[src/rtl/ask_bit_serializer.sv]
// ask_bit_serializer: frames parallel words (preamble, start, data LSB first, optional even parity, stop)
// into a registered ASK symbol stream with a one-word holding register for gapless back-to-back frames.
module ask_bit_serializer #(
  parameter int CLKS_PER_BIT  = 100,
  parameter int DATA_BITS     = 8,
  parameter int PREAMBLE_BITS = 8,
  parameter int PARITY_EN     = 0
) (
  input  logic                 clk,
  input  logic                 reset,
  input  logic [DATA_BITS-1:0] tx_data,
  input  logic                 tx_valid,
  output logic                 tx_ready,
  output logic                 data_out,
  output logic                 busy,
  output logic                 bit_strobe,
  output logic                 frame_done
);
  localparam int CW = $clog2(CLKS_PER_BIT);
  localparam int IW = 6;
  typedef enum logic [2:0] {IDLE, PREAMBLE, START, DATA, PARITY, STOP} state_t;
  localparam state_t FIRST = (PREAMBLE_BITS == 0) ? START : PREAMBLE;
  state_t state, nstate;
  logic [CW-1:0] cnt, ncnt;
  logic [IW-1:0] idx, nidx;
  logic [DATA_BITS-1:0] word, nword, hold, sh;
  logic hold_full, load, wrap, sym, accept;
  assign wrap = cnt == CW'(CLKS_PER_BIT - 1);
  assign accept = tx_valid && !hold_full;
  assign tx_ready = !hold_full;
  always_comb begin
    nstate = state;
    ncnt = cnt;
    nidx = idx;
    nword = word;
    load = 1'b0;
    if (state == IDLE) load = hold_full;
    else if (!wrap) ncnt = cnt + 1'b1;
    else begin
      ncnt = '0;
      nidx = idx + 1'b1;
      case (state)
        PREAMBLE: if (idx == IW'(PREAMBLE_BITS - 1)) nstate = START;
        START:    nstate = DATA;
        DATA:     if (idx == IW'(DATA_BITS - 1)) nstate = (PARITY_EN != 0) ? PARITY : STOP;
        PARITY:   nstate = STOP;
        default:  if (hold_full) load = 1'b1; else nstate = IDLE;
      endcase
    end
    if (load) begin
      nstate = FIRST;
      nword = hold;
      ncnt = '0;
    end
    // every state entry, including STOP straight into the next frame, restarts the bit index
    if (nstate != state) nidx = '0;
    sh = nword >> nidx;
    sym = (nstate == PREAMBLE) ? ~nidx[0] :
          (nstate == START)    ? 1'b1 :
          (nstate == DATA)     ? sh[0] :
          (nstate == PARITY)   ? ^nword : 1'b0;
  end
  always_ff @(posedge clk or posedge reset)
    if (reset) begin
      state <= IDLE;
      cnt <= '0;
      idx <= '0;
      word <= '0;
      hold <= '0;
      hold_full <= 1'b0;
      data_out <= 1'b0;
      busy <= 1'b0;
      bit_strobe <= 1'b0;
      frame_done <= 1'b0;
    end else begin
      state <= nstate;
      cnt <= ncnt;
      idx <= nidx;
      word <= nword;
      hold_full <= (hold_full && !load) || accept;
      if (accept) hold <= tx_data;
      data_out <= sym;
      busy <= nstate != IDLE;
      bit_strobe <= (nstate != IDLE) && (ncnt == '0);
      frame_done <= (nstate == STOP) && (ncnt == CW'(CLKS_PER_BIT - 1));
    end
endmodule
[config.mk]
export PLATFORM = ihp-sg13g2
export DESIGN_NAME = ask_bit_serializer
export DESIGN_NICKNAME = d
export VERILOG_FILES = /design/src/rtl/ask_bit_serializer.sv
export SDC_FILE = /design/constraint.sdc
export NUM_CORES = 1
export LEC_CHECK = 0
export BUFFER_PORTS_ARGS = -buffer_cell sg13g2_buf_2
export CORE_MARGIN = 22
export CORE_UTILIZATION = 65
export CTS_BUF_LIST = sg13g2_buf_8
export CTS_CLUSTER_SIZE = 5
export DETAILED_ROUTE_END_ITERATION = 8
export GPL_TIMING_DRIVEN = 0
export MAX_ROUTING_LAYER = Metal4
export PLACE_DENSITY = 0.95
export REMOVE_ABC_BUFFERS = 1
export SYNTH_ARGS = -nofsm -noshare
export SYNTH_HDL_FRONTEND = slang
export SYNTH_SLANG_ARGS = --single-unit
[constraint.sdc]
create_clock -name clk -period 2.2 [get_ports clk]
set_input_delay 0.22 -clock clk [delete_from_list [all_inputs] [get_ports clk]]
set_output_delay 0.22 -clock clk [all_outputs]
set_load 0.01 [all_outputs]
### Word-level counts from Yosys, hierarchy flattened

Index checks and enable logic that the tools add are counted.

* add/subtract/negate cells: 2
* $mul: 0
* div/mod/pow operators: 0
* magnitude comparators: 0
* equality and inequality tests: 13
* shift-type cells: 1
* mux-type cells: 22
* bitwise logic cells: 1
* reduce and logical (&&, ||, !) cells: 12

Operators by type and width (number)
* two-way mux 7 bit: 3
* two-way mux 3 bit: 6
* two-way mux 6 bit: 3
* == test 7 bit, second input constant: 2
* == test 3 x 2 -> 1 bit, second input constant: 4
* case mux 3 bit (4 select lines): 1
* == test 3 bit, second input constant: 3
* two-way mux 1 bit: 8
* two-way mux 8 bit: 1
* XOR reduction 8 bit: 1
* right shift 8 x 6 -> 1 bit: 1
* adder 7 x 1 -> 7 bit, second input constant: 1
* logical NOT 7 bit: 1
* adder 6 x 1 -> 6 bit, second input constant: 1
* == test 3 x 1 -> 1 bit, second input constant: 2
* == test 6 x 3 -> 1 bit, second input constant: 1
* logical AND 1 bit: 4
* OR reduction 4 bit: 1
* logical NOT 3 bit: 1
* != test 3 bit: 1
* nonzero test 3 bit: 1
* logical NOT 1 bit: 2
* logical OR 1 bit: 1
* NOT 1 bit: 1

* register bits: 37
* bits in latches: 0
* bits in writable memories: 0
* bits in read-only memories: 0
* input port bits: 11
* output and inout bits: 5
* memories kept: 0

### Depth between registers and ports, before layout

Gate-level depths: netlist (run 1).

* depth in word-level cells: 12
* gate-level depth with buffers: 10

### Worst setup path before layout (run 1)

Ideal clock, no wire load.

* kind: flip-flop to flip-flop
* start point: register cnt[0]
* end point: register data_out
* setup time: 117 ps
* arrival time: 1387 ps
* slack: 697 ps
* stages on the path, launching flop included: 10
* buffers on the path: 2
* cell sequence: dfrbpq_1 nand4_1 buf_4 or4_1 buf_4 a221oi_1 nand4_1 and4_1 a221oi_1 a21o_1

RTL lines
* from (decl): line 24 `logic [CW-1:0] cnt, ncnt;`
* from (signal assigned): line 77 `cnt <= ncnt;`
* == test 7 bit *: line 28 `assign wrap = cnt == CW'(CLKS_PER_BIT - 1);`
* two-way mux 1 bit *: line 38 `else if (!wrap) ncnt = cnt + 1'b1;`
* two-way mux 1 bit *: line 37 `if (state == IDLE) load = hold_full;`
* two-way mux 8 bit *: line 50 `if (load) begin`
* net nword[6]: line 26 `logic [DATA_BITS-1:0] word, nword, hold, sh;`
* branches (longest 2 deep; another with right shift 8 x 6 -> 1 bit)
* two-way mux 1 bit *: line 60 `(nstate == DATA) ? sh[0] :`
* two-way mux 1 bit *: line 59 `(nstate == START) ? 1'b1 :`
* two-way mux 1 bit *: line 58 `sym = (nstate == PREAMBLE) ? ~nidx[0] :`
* net sym: line 27 `logic hold_full, load, wrap, sym, accept;`
* to (signal assigned): line 82 `data_out <= sym;`
* to (decl): line 14 `output logic data_out,`

Mark *: on every way through the listed nets, which the timed path passes.
A chain may end at the register's enable or synchronous reset.

### Worst setup path in the final report (run 1)

* start point: register state[2]
* end point: register data_out

* cells in the longest elaborated chain, start to end: 12

RTL lines
* from (decl): line 23 `state_t state, nstate;`
* from (signal assigned): line 76 `state <= nstate;`
* == test 3 bit, or another cell as far along: line 42 `case (state)`
* OR reduction 4 bit (no source line)
* two-way mux 1 bit: line 42
* two-way mux 1 bit: line 38
* two-way mux 1 bit: line 37
* two-way mux 3 bit: line 50
* != test 3 bit: line 56 `if (nstate != state) nidx = '0;`
* two-way mux 6 bit: line 56
* right shift 8 x 6 -> 1 bit: line 57 `sh = nword >> nidx;`
* two-way mux 1 bit: line 60
* two-way mux 1 bit: line 59
* two-way mux 1 bit *: line 58
* net sym: line 27

Mark *: on every way through the listed nets, which the timed path passes. The rest lies on a longest branch.

==> results.md, run 1 <==
- Dpl hpwl: 5730 um
- Post-synth top area share: 43.0%
- Total power per unit cell area: 484 nW/um^2
- Initial antenna violation count: 0
- First-pass GRT wire length: 12,600 um
- Io pins: 16
- Area leader, netlist: dfrbpq_1
- Clk_skew: 0.00233 ns
- Seq/Total Area, Yosys: 43.0%
- Reg-to-Reg End: data_out
- WP data arrival: 2.04 ns
- Routed wire length: 7680 um
- Initial Util: 66.3%
- DR vias: 2,030
- Core area: 6360 sq um
- Flop and latch count out of synthesis: 37
- NumNets Final: 301
- TritonCTS clock tree: done
- Most frequent cells in the layout: dfrbpq_1, nor2_1, buf_1
- Die area: 15,500 sq um
- Startpoint class of the critical path: flop
- TritonCTS Sinks: 37
- Well Taps: 0
- Layout cell share with drive strength beyond 1: 11.0%
- CP Max Fanout: 8
- 1st-pass router iterations: 4
- Fin crit period: 1.99 ns
- Ranking of synthesized cells by area: dfrbpq_1, xnor2_1, mux2_1
- Crit path kind: flop to flop
- Syn Area/Cell: 16.4 sq um
- Die Height: 125 um
- Final worst path period share: 90.4%
- Rel. slew slack: 86.3%
- Setup TNS: 0 ns
- Total CTS buffers: 9
- DP Worst Slack: 0.147 ns
- DRT iter0 DRCs: 170
- Max-fanout violation count: 0
- Routed Antenna Nets: 0
- Syn Inst Count: 258
- Area of the multi-input gates: 2170 sq um
- Crit. End Element: flop
- Drt drc: 0
- Fill cells: 279
- GR Overflow Total: 0
- Worst skew pair latency: 0.17 ns
- Worst R2R Start: state[2]
- R2R depth: 8
- RSZ-0062 raised after global routing: no
- Clock Root Buffer: buf_8
- Fmax: 0.503 GHz
- Most common cell after layout, fill and taps aside: dfrbpq_1
- Storage cell area: 1810 sq um
- Row Count: 21
- Hold path start: tx_data[2]
- Routability Congestion: 0.586
- Worst-Margin Slew: 0.343 ns
- Outcome: complete, no violations
- Min-delay worst type: input port to flop
- CP required: 2.26 ns
- Hold path cells: 2
- CTS max path bufs: 2
- Worst-path clk slew: 0.03 ns
- Hold Path End: hold[2]
- PortBufs: 15
- Vias in the first global route: 2,023
- Vias/cell: 6.98
- Tot GR Track Use: 10.0%
- Leakage: 142 nW
- Pin count of the biggest net entering global routing: 9
- Final worst slack: 0.211 ns
- Final hold violation count: 0
- Mapped Area: 4220 sq um
- PostCTS Resize Cnt: 0
- Reg-to-reg slack, setup: 0.21 ns
- Ant. Diodes: 0
- WHS: 0.236 ns
- MaxCap Viol Count: 0
- Yosys warns: 1
- Synth cell types: 35
- Setup violations, final: 0
- Peak VDD IR: 0.00253 V
- Chip width: 125 um
- Slew Viols, Final: 0
- CTS H-Tree Depth: 3
- Area grow syn2layout: 7.70%
- WL/cell: 26.4 um
registers in the layout, summed over array words and instances (netlist names), 3 cells and up:
register / flops
idx: 6
state: 3
hold: 8
cnt: 7
word: 8
cell usage after synthesis:
cell type and instances:
dfrbpq_1 37, nor2_1 32, xnor2_1 18, o21ai_1 17
nand2_1 16, nand3_1 16, a21oi_1 13, mux2_1 13
a221oi_1 9, buf_4 7, nand2b_1 7, xor2_1 7
inv_1 6, nor3_1 6, buf_1 5, or3_1 5
a21o_1 4, and2_1 4, nand4_1 4, nor4_1 4
or2_1 4, a22oi_1 3, and3_1 3, nor3_2 3
and4_1 2, buf_8 2, nand3b_1 2, or4_1 2
buf_2 1, inv_2 1, mux4_1 1, nand2_2 1
nor2_2 1, nor2b_1 1, or3_2 1
routing by layer:
layer / global-route usage [%] / vias to the layer above / wire (um)
Metal4: 0.213 / 0 / 719
Metal2: 19.9 / 897 / 3970
Metal1: - / 1014 / -
Metal3: 9.95 / 119 / 2990
Metal5: - / - / 0
how the worst max path moves through the flow:
stage	from	to	slack [ns]	cells after the start
global placement	cnt[0]	data_out	0.22	7
detailed placement	cnt[0]	data_out	0.15	8
global route	state[2]	data_out	0.06	8
floorplan	cnt[0]	data_out	0.57	7
CTS	cnt[0]	data_out	0.14	8
finish	state[2]	data_out	0.21	8
worst max-delay path, stage by stage, from the launching register on:
cell and delay (ns):
dfrbpq_1 0.22, buf_1 0.19, or3_1 0.18, buf_1 0.18, nand3_1 0.33, nor2_1 0.28, mux2_1 0.21, a221oi_1 0.15
a21o_1 0.13
through the flow:
step	power, mW	area, sq um	util, %	std cells
global placement	1.66	4160	65.4	258
floorplan	1.57	4030	-	243
finish	2.20	4550	71.4	291
global route	2.29	4550	71.4	291
CTS	2.20	4520	71.1	288
detailed placement	1.71	4290	67.5	276
layout make-up:
type	count	share of cell area, %
clock buffers	9	4.67
clock inverters	3	0.359
inverters	7	0.878
multi-input cells	199	47.8
flip-flops and latches	37	39.9
repair buffers	36	6.39
report_power, final:
part,internal (mW),switching (mW)
Clock,0.304,0.184
Combinational,0.243,0.242
Sequential,1.12,0.110
cell families after synthesis:
logic type	count (synthesis)	synth area share, %
AND/OR/NAND/NOR	114	24.9
AO/OA/AOI/OAI	46	11.5
flip-flops	37	43.0
XOR/XNOR	25	8.60
buffers and inverters	22	5.55
multiplexers	14	6.49
what timing repair did:
| item | in CTS | in global routing |
|---|---|---|
| setup buffers | 0 | 3 |
| hold endpoints to repair | 0 | 0 |
| hold buffers | 0 | 0 |
| endpoints found under the setup margin | 0 | 1 |
(Power assumes the default switching activity.)
==> run 2: changes to the inputs <==
- CORE_UTILIZATION: 65 -> 56
- PLACE_DENSITY: 0.95 -> 0.88
- clock period: 2.2 -> 1.7 ns (I/O delays scaled with it)
==> run 2 against run 1 <==
Against the previous run: the run now ends with negative setup slack unresolved; via count is 8.9% higher; clock skew is 0.0023 ns higher; count of clock-buffer cells in the layout stayed put; routed wire length is 9.4% higher; clock power is 31% higher; critical path depth is 1 higher; non-clock buffer count is 25 higher; final area is 5.9% higher; global-route usage is 1.3 points lower; sequential share of layout area is 1.9 points lower; maximum frequency is 16% higher; cell count is 8.6% higher; critical path type unchanged; largest cell class unchanged.
==> results.md, run 2 (synthesis gave the netlist of run 1 again) <==
- Outcome: finished with violations
- Violated checks: negative setup slack
- Clock Root Buffer: buf_8
- Area of the multi-input gates: 2190 sq um (+0.67%)
- Min-delay worst type: input port to flop
- Pin count of the biggest net entering global routing: 9 (unchanged)
- GR Overflow Total: 0 (unchanged)
- CP Max Fanout: 3 (-5)
- Setup violations, final: 1 (+1)
- Io pins: 16 (unchanged)
- Crit. End Element: flop
- Routed wire length: 8400 um (+9.4%)
- Total CTS buffers: 9 (unchanged)
- Slowest cell on the critical path: a221oi_1
- Tot GR Track Use: 8.67% (-1.3 points)
- Vias in the first global route: 1,984 (-1.9%)
- Well Taps: 0 (unchanged)
- Rel. slew slack: 90.1% (+3.8 points)
- Final worst path period share: 101% (+11 points)
- TritonCTS clock tree: done
- # placed instances: 275 (-0.36%)
- Total power per unit cell area: 609 nW/um^2 (+26%)
- MaxCap Viol Count: 0 (unchanged)
- Most frequent cells in the layout: buf_1, nor2_1, dfrbpq_1
- Storage cell area: 1830 sq um (+0.80%)
- CTS max path bufs: 2 (unchanged)
- Die area: 17,100 sq um (+10%)
- CP required: 1.75 ns (-0.51 ns)
- Area grow syn2layout: 14.1%
- Final hold violation count: 0 (unchanged)
- Die Height: 131 um (+5.0%)
- Fmax: 0.581 GHz (+16%)
- Final worst slack: -0.0211 ns (-0.232 ns)
- 1st-pass router iterations: 4 (unchanged)
- Setup TNS: -0.0211 ns (-0.0211 ns)
- Chip width: 131 um (+5.0%)
- Core area: 7190 sq um (+13%)
- Initial Util: 58.7% (-7.6 points)
- Most common cell after layout, fill and taps aside: buf_1
- Area post-placement: 4290 sq um (-0.17%)
- Crit path kind: flop to flop
- Fill cells: 333 (+19%)
- Worst skew pair latency: 0.17 ns (about the same)
- Dpl hpwl: 5570 um (-2.8%)
- Worst-path clk slew: 0.03 ns (about the same)
- Layout cell share with drive strength beyond 1: 17.4% (+6.4 points)
- Metal3 routed WL: 3480 um (+16%)
- Ant. Diodes: 0 (unchanged)
- NumNets Final: 326 (+8.3%)
- TritonCTS Sinks: 37 (unchanged)
- Post-route cell area: 4820 sq um (+5.9%)
- CP Cell Sequence: nand4_1 > buf_2 > or4_1 > buf_2 > a221oi_1 > nand4_1 > and4_1 > a221oi_1 > a21o_1
- Routability Congestion: 0.584 (-0.34%)
- Top Registers: hold: 8 flops, word: 8 flops, cnt: 7 flops
- Critical path buffers and inverters: 2 (unchanged)
- Initial antenna violation count: 0 (unchanged)
- Startpoint class of the critical path: flop
- Leakage: 180 nW (+27%)
- Worst-Margin Slew: 0.247 ns (-0.0958 ns)
- WL/cell: 26.6 um (+0.76%)
- DR vias: 2,211 (+8.9%)
- Drt drc: 0 (unchanged)
- RSZ-0062 raised after global routing: yes
- Vias/cell: 7.00 (+0.30%)
- Max-fanout violation count: 0 (unchanged)
- First-pass GRT wire length: 12,300 um (-2.9%)
- Total Power: 2.93 mW (+33%)
- DR WL Metal4: 724 um (+0.70%)
- PortBufs: 15 (unchanged)
- Hold_buf cts: 0 (unchanged)
- Cell family with most CP delay: simple AND/OR/NAND/NOR gates
- DRT iter0 DRCs: 172 (+1.2%)
- Peak VDD IR: 0.00925 V (+270%)
- Final Core Density: 67.0% (-4.4 points)
- Max incr delay on CP: 0.24 ns (-0.09 ns)
- Routed Antenna Nets: 0 (unchanged)
- Fin crit period: 1.72 ns (-0.268 ns)
- WP data arrival: 1.78 ns (-0.26 ns)
- CTS H-Tree Depth: 3 (unchanged)
- Clk_skew: 0.00460 ns (+0.00226 ns)
- Final non-filler cell total: 316 (+8.6%)
- Wire length on Metal2: 4200 um (+5.8%)
- Row Count: 22 (+4.8%)
- Slew Viols, Final: 0 (unchanged)
-- run 2: changes by cell type in the layout (fill, tap and decap cells not counted), sizes merged --
cell and change:
buf +25
-- run 2: layer usage --
| metal | global-route usage (%) | share of wire (%) | vias up |
|---|---|---|---|
| Metal1 | - | - | 1058 |
| Metal2 | 15.9 | 50 | 1010 |
| Metal3 | 9.57 | 41 | 143 |
| Metal4 | 0.216 | 8.6 | 0 |
| Metal5 | - | 0 | - |
-- run 2: final timing paths --
check | from | to | slack, ns | cells after the start
max | cnt[6] | data_out | -0.02 | 9
min | tx_data[4] | hold[4] | 0.19 | 2
max reg2reg | cnt[6] | data_out | -0.02 | 9
min reg2reg | hold[4] | hold[4] | 0.34 | 1
max in group asynchronous | reset | idx[2] | 0.90 | 4
min in group asynchronous | reset | word[0] | 0.24 | 2
-- run 2: worst reg2reg max path, stage delays in order (launching register included) --
cell	delay [ns]
dfrbpq_2	0.19
nand4_1	0.11
buf_2	0.11
or4_1	0.21
buf_2	0.09
a221oi_1	0.24
nand4_1	0.22
and4_1	0.15
a221oi_1	0.15
a21o_1	0.14
-- run 2: cell type report --
type / count / area share [%]
Clock buffer: 9 / 4.41
Clock inverter: 3 / 0.339
Inverter: 7 / 0.829
Multi-Input combinational cell: 199 / 45.4
Sequential cell: 37 / 37.9
Timing Repair Buffer: 61 / 11.0
-- run 2: report_power, final --
part           switching (mW)  internal, mW  total (mW)
logic                   0.355         0.356       0.711
clock network           0.244         0.394       0.637
registers               0.125          1.46        1.58
-- run 2: what timing repair did --
item | CTS | global route
endpoints found under the hold margin | 0 | 0
pin swaps | 11 | 12
setup buffers | 6 | 23
setup endpoints to repair | 5 | 3
resized for setup | 8 | 19
-- run 2: stage by stage --
step / hold WS (ns) / setup slack [ns]
2_1_floorplan: 0.299 / 0.0683
3_3_place_gp: 0.331 / -0.261
3_5_place_dp: 0.333 / -0.365
4_1_cts: 0.183 / 0.00368
5_1_grt: 0.180 / -0.0846
6_report: 0.190 / -0.0211
==> run 3: changes to the inputs <==
- CORE_UTILIZATION: 56 -> 30
- PLACE_DENSITY: 0.88 -> 0.56
==> run 3 against run 2 <==
Against the previous run: the flow now finishes without violations; register-to-register slack improved by 0.06 ns; flip-flop and latch count unchanged; count of clock-buffer cells in the layout unchanged; sequential share of layout area fell by 1.4 points; utilization decreased by 31 points; cell count grew 4.4%; maximum frequency grew 3.7%; clock skew shrank 0.0013 ns; sequential power about the same; first-iteration DRC count is 20% lower; clock power is 0.8% lower.
==> results.md, run 3 (synthesis gave the netlist of run 1 again) <==
- CP Max Fanout: 4 (+1)
- Cell mode on critical path: a221oi_1
- Initial antenna violation count: 0 (unchanged)
- Fin crit period: 1.66 ns (-0.0612 ns)
- Initial Util: 30.5% (-28 points)
- Crit path kind: flop to flop
- Post-route cell area: 5010 sq um (+4.1%)
- Outcome: complete, no violations
- Clock Root Buffer: buf_8
- Worst-Margin Slew: 0.266 ns (+0.0190 ns)
- Final worst path period share: 97.6% (-3.6 points)
- Chip width: 163 um (+24%)
- WP data arrival: 1.71 ns (-0.07 ns)
- Startpoint class of the critical path: flop
- GR Overflow Total: 0 (unchanged)
- Most frequent cells in the layout: buf_1, nor2_1, dfrbpq_1
- Most common cell after layout, fill and taps aside: buf_1
- Final worst slack: 0.0401 ns (+0.0612 ns)
- P_sw: 0.685 mW (-5.3%)
- Total Power: 2.89 mW (-1.5%)
- # placed instances: 276 (+0.36%)
- CP required: 1.75 ns (about the same)
- Vias in the first global route: 2,012 (+1.4%)
- TritonCTS Sinks: 37 (unchanged)
- Die Height: 163 um (+24%)
- Min-delay worst type: input port to flop
- Switching part of the total: 23.7% (-0.94 points)
- PortBufs: 15 (unchanged)
- DR vias: 2,100 (-5.0%)
- Crit. End Element: flop
- 1st-pass router iterations: 4 (unchanged)
- Total CTS buffers: 9 (unchanged)
- Vias/cell: 6.36 (-9.0%)
- CTS H-Tree Depth: 3 (unchanged)
- Top Registers: hold: 8 flops, word: 8 flops, cnt: 7 flops
- Final non-filler cell total: 330 (+4.4%)
- Max-fanout violation count: 0 (unchanged)
- Rel. slew slack: 89.4% (-0.76 points)
- First-pass GRT wire length: 12,600 um (+2.5%)
- Core area: 13,800 sq um (+93%)
- Well Taps: 0 (unchanged)
- DRT iter0 DRCs: 138 (-20%)
- Io pins: 16 (unchanged)
- CP Cell Sequence: or3_2 > or4_1 > buf_4 > a221oi_1 > nand4_1 > and4_1 > a221oi_1 > a21o_1
- Leakage: 575 nW (+220%)
- Fmax: 0.602 GHz (+3.7%)
- Die area: 26,400 sq um (+55%)
- WHS: 0.185 ns (-0.00456 ns)
- Area grow syn2layout: 18.8%
- Dpl hpwl: 5790 um (+3.9%)
- Routability Congestion: 0.581 (-0.51%)
- Layout cell share with drive strength beyond 1: 18.5% (+1.1 points)
- Tot GR Track Use: 5.93% (-2.7 points)
- CTS max path bufs: 2 (unchanged)
- WL/cell: 25.5 um (-4.1%)
- Internal cell power: 2.20 mW (-0.33%)
- Final Core Density: 36.2% (-31 points)
- Cell family with most CP delay: simple AND/OR/NAND/NOR gates
- Slew Viols, Final: 0 (unchanged)
- NumNets Final: 340 (+4.3%)
- Critical path buffers and inverters: 1 (-1)
- Logic pwr share: 23.3% (-0.9 points)
- Setup TNS: 0 ns (+0.0211 ns)
- TritonCTS clock tree: done
- Setup violations, final: 0 (-1)
- MaxCap Viol Count: 0 (unchanged)
- Clk_skew: 0.00330 ns (-0.00130 ns)
- Routed Antenna Nets: 0 (unchanged)
- Ant. Diodes: 0 (unchanged)
- Seq pwr share: 54.8% (+0.8 points)
- DP Worst Slack: -0.407 ns (-0.0422 ns)
- Peak VDD IR: 0.00785 V (-15%)
- Worst skew pair latency: 0.17 ns (about the same)
- Worst-path clk slew: 0.03 ns (about the same)
- Row Count: 31 (+41%)
- Max incr delay on CP: 0.25 ns (about the same)
- Routed wire length: 8420 um (+0.19%)
- Slowest cell on the critical path: a221oi_1
- Clk pwr share: 21.9% (+0.2 points)
- Pin count of the biggest net entering global routing: 9 (unchanged)
- Area post-placement: 4290 sq um (+0.17%)
- Total power per unit cell area: 576 nW/um^2 (-5.4%)
- Final hold violation count: 0 (unchanged)
- Drt drc: 0 (unchanged)
==> run 3: cell types whose count changed in the layout (fill, tap and decap cells not counted), moves of 2 or more <==
cell,change
buf_8,+2
buf_2,-3
dfrbpq_1,-2
dfrbpq_2,+2
buf_1,+13
==> run 3: repair_timing <==
item | CTS | global route
gates resized for setup | 16 | 23
pin swaps | 9 | 16
setup buffers | 22 | 23
hold buffers | 0 | 0
setup endpoints to repair | 7 | 3
==> run 3: final timing paths <==
check	startpoint	end	cells past startpoint	slack (ns)
setup / recovery	cnt[4]	data_out	8	0.04
hold / removal	tx_data[5]	hold[5]	2	0.19
setup reg to reg	cnt[4]	data_out	8	0.04
hold reg to reg	cnt[2]	cnt[2]	2	0.33
max in group asynchronous	reset	bit_strobe	5	0.69
min in group asynchronous	reset	word[4]	3	0.42
==> run 3: power by group through the flow <==
stage	Sequential (mW)	Combinational, mW	Clock, mW
final	1.58	0.672	0.632
after global routing	1.60	0.743	0.677
after CTS	1.59	0.610	0.646
after detailed placement	1.59	0.598	0
after global placement	1.61	0.566	0
after floorplan	1.56	0.471	0
==> run 3: per-layer routing <==
metal | global-route usage (%) | vias up | wire, um
Metal5 | - | - | 0
Metal4 | 0 | 0 | 219
Metal3 | 6.92 | 39 | 3570
Metal2 | 10.6 | 974 | 4620
Metal1 | - | 1087 | -
==> run 3: area by class of cell <==
type / count / area, sq um
Clock inverter: 3 / 16.3
Fill cell: 915 / 8820
Inverter: 7 / 39.9
Timing Repair Buffer: 75 / 706
Sequential cell: 37 / 1830
Clock buffer: 9 / 212
Multi-Input combinational cell: 199 / 2210
==> run 3: worst register-to-register path: stages, from the launching register on <==
cell	delay (ns)
dfrbpq_2	0.20
or3_2	0.19
or4_1	0.23
buf_4	0.10
a221oi_1	0.25
nand4_1	0.18
and4_1	0.12
a221oi_1	0.13
a21o_1	0.14
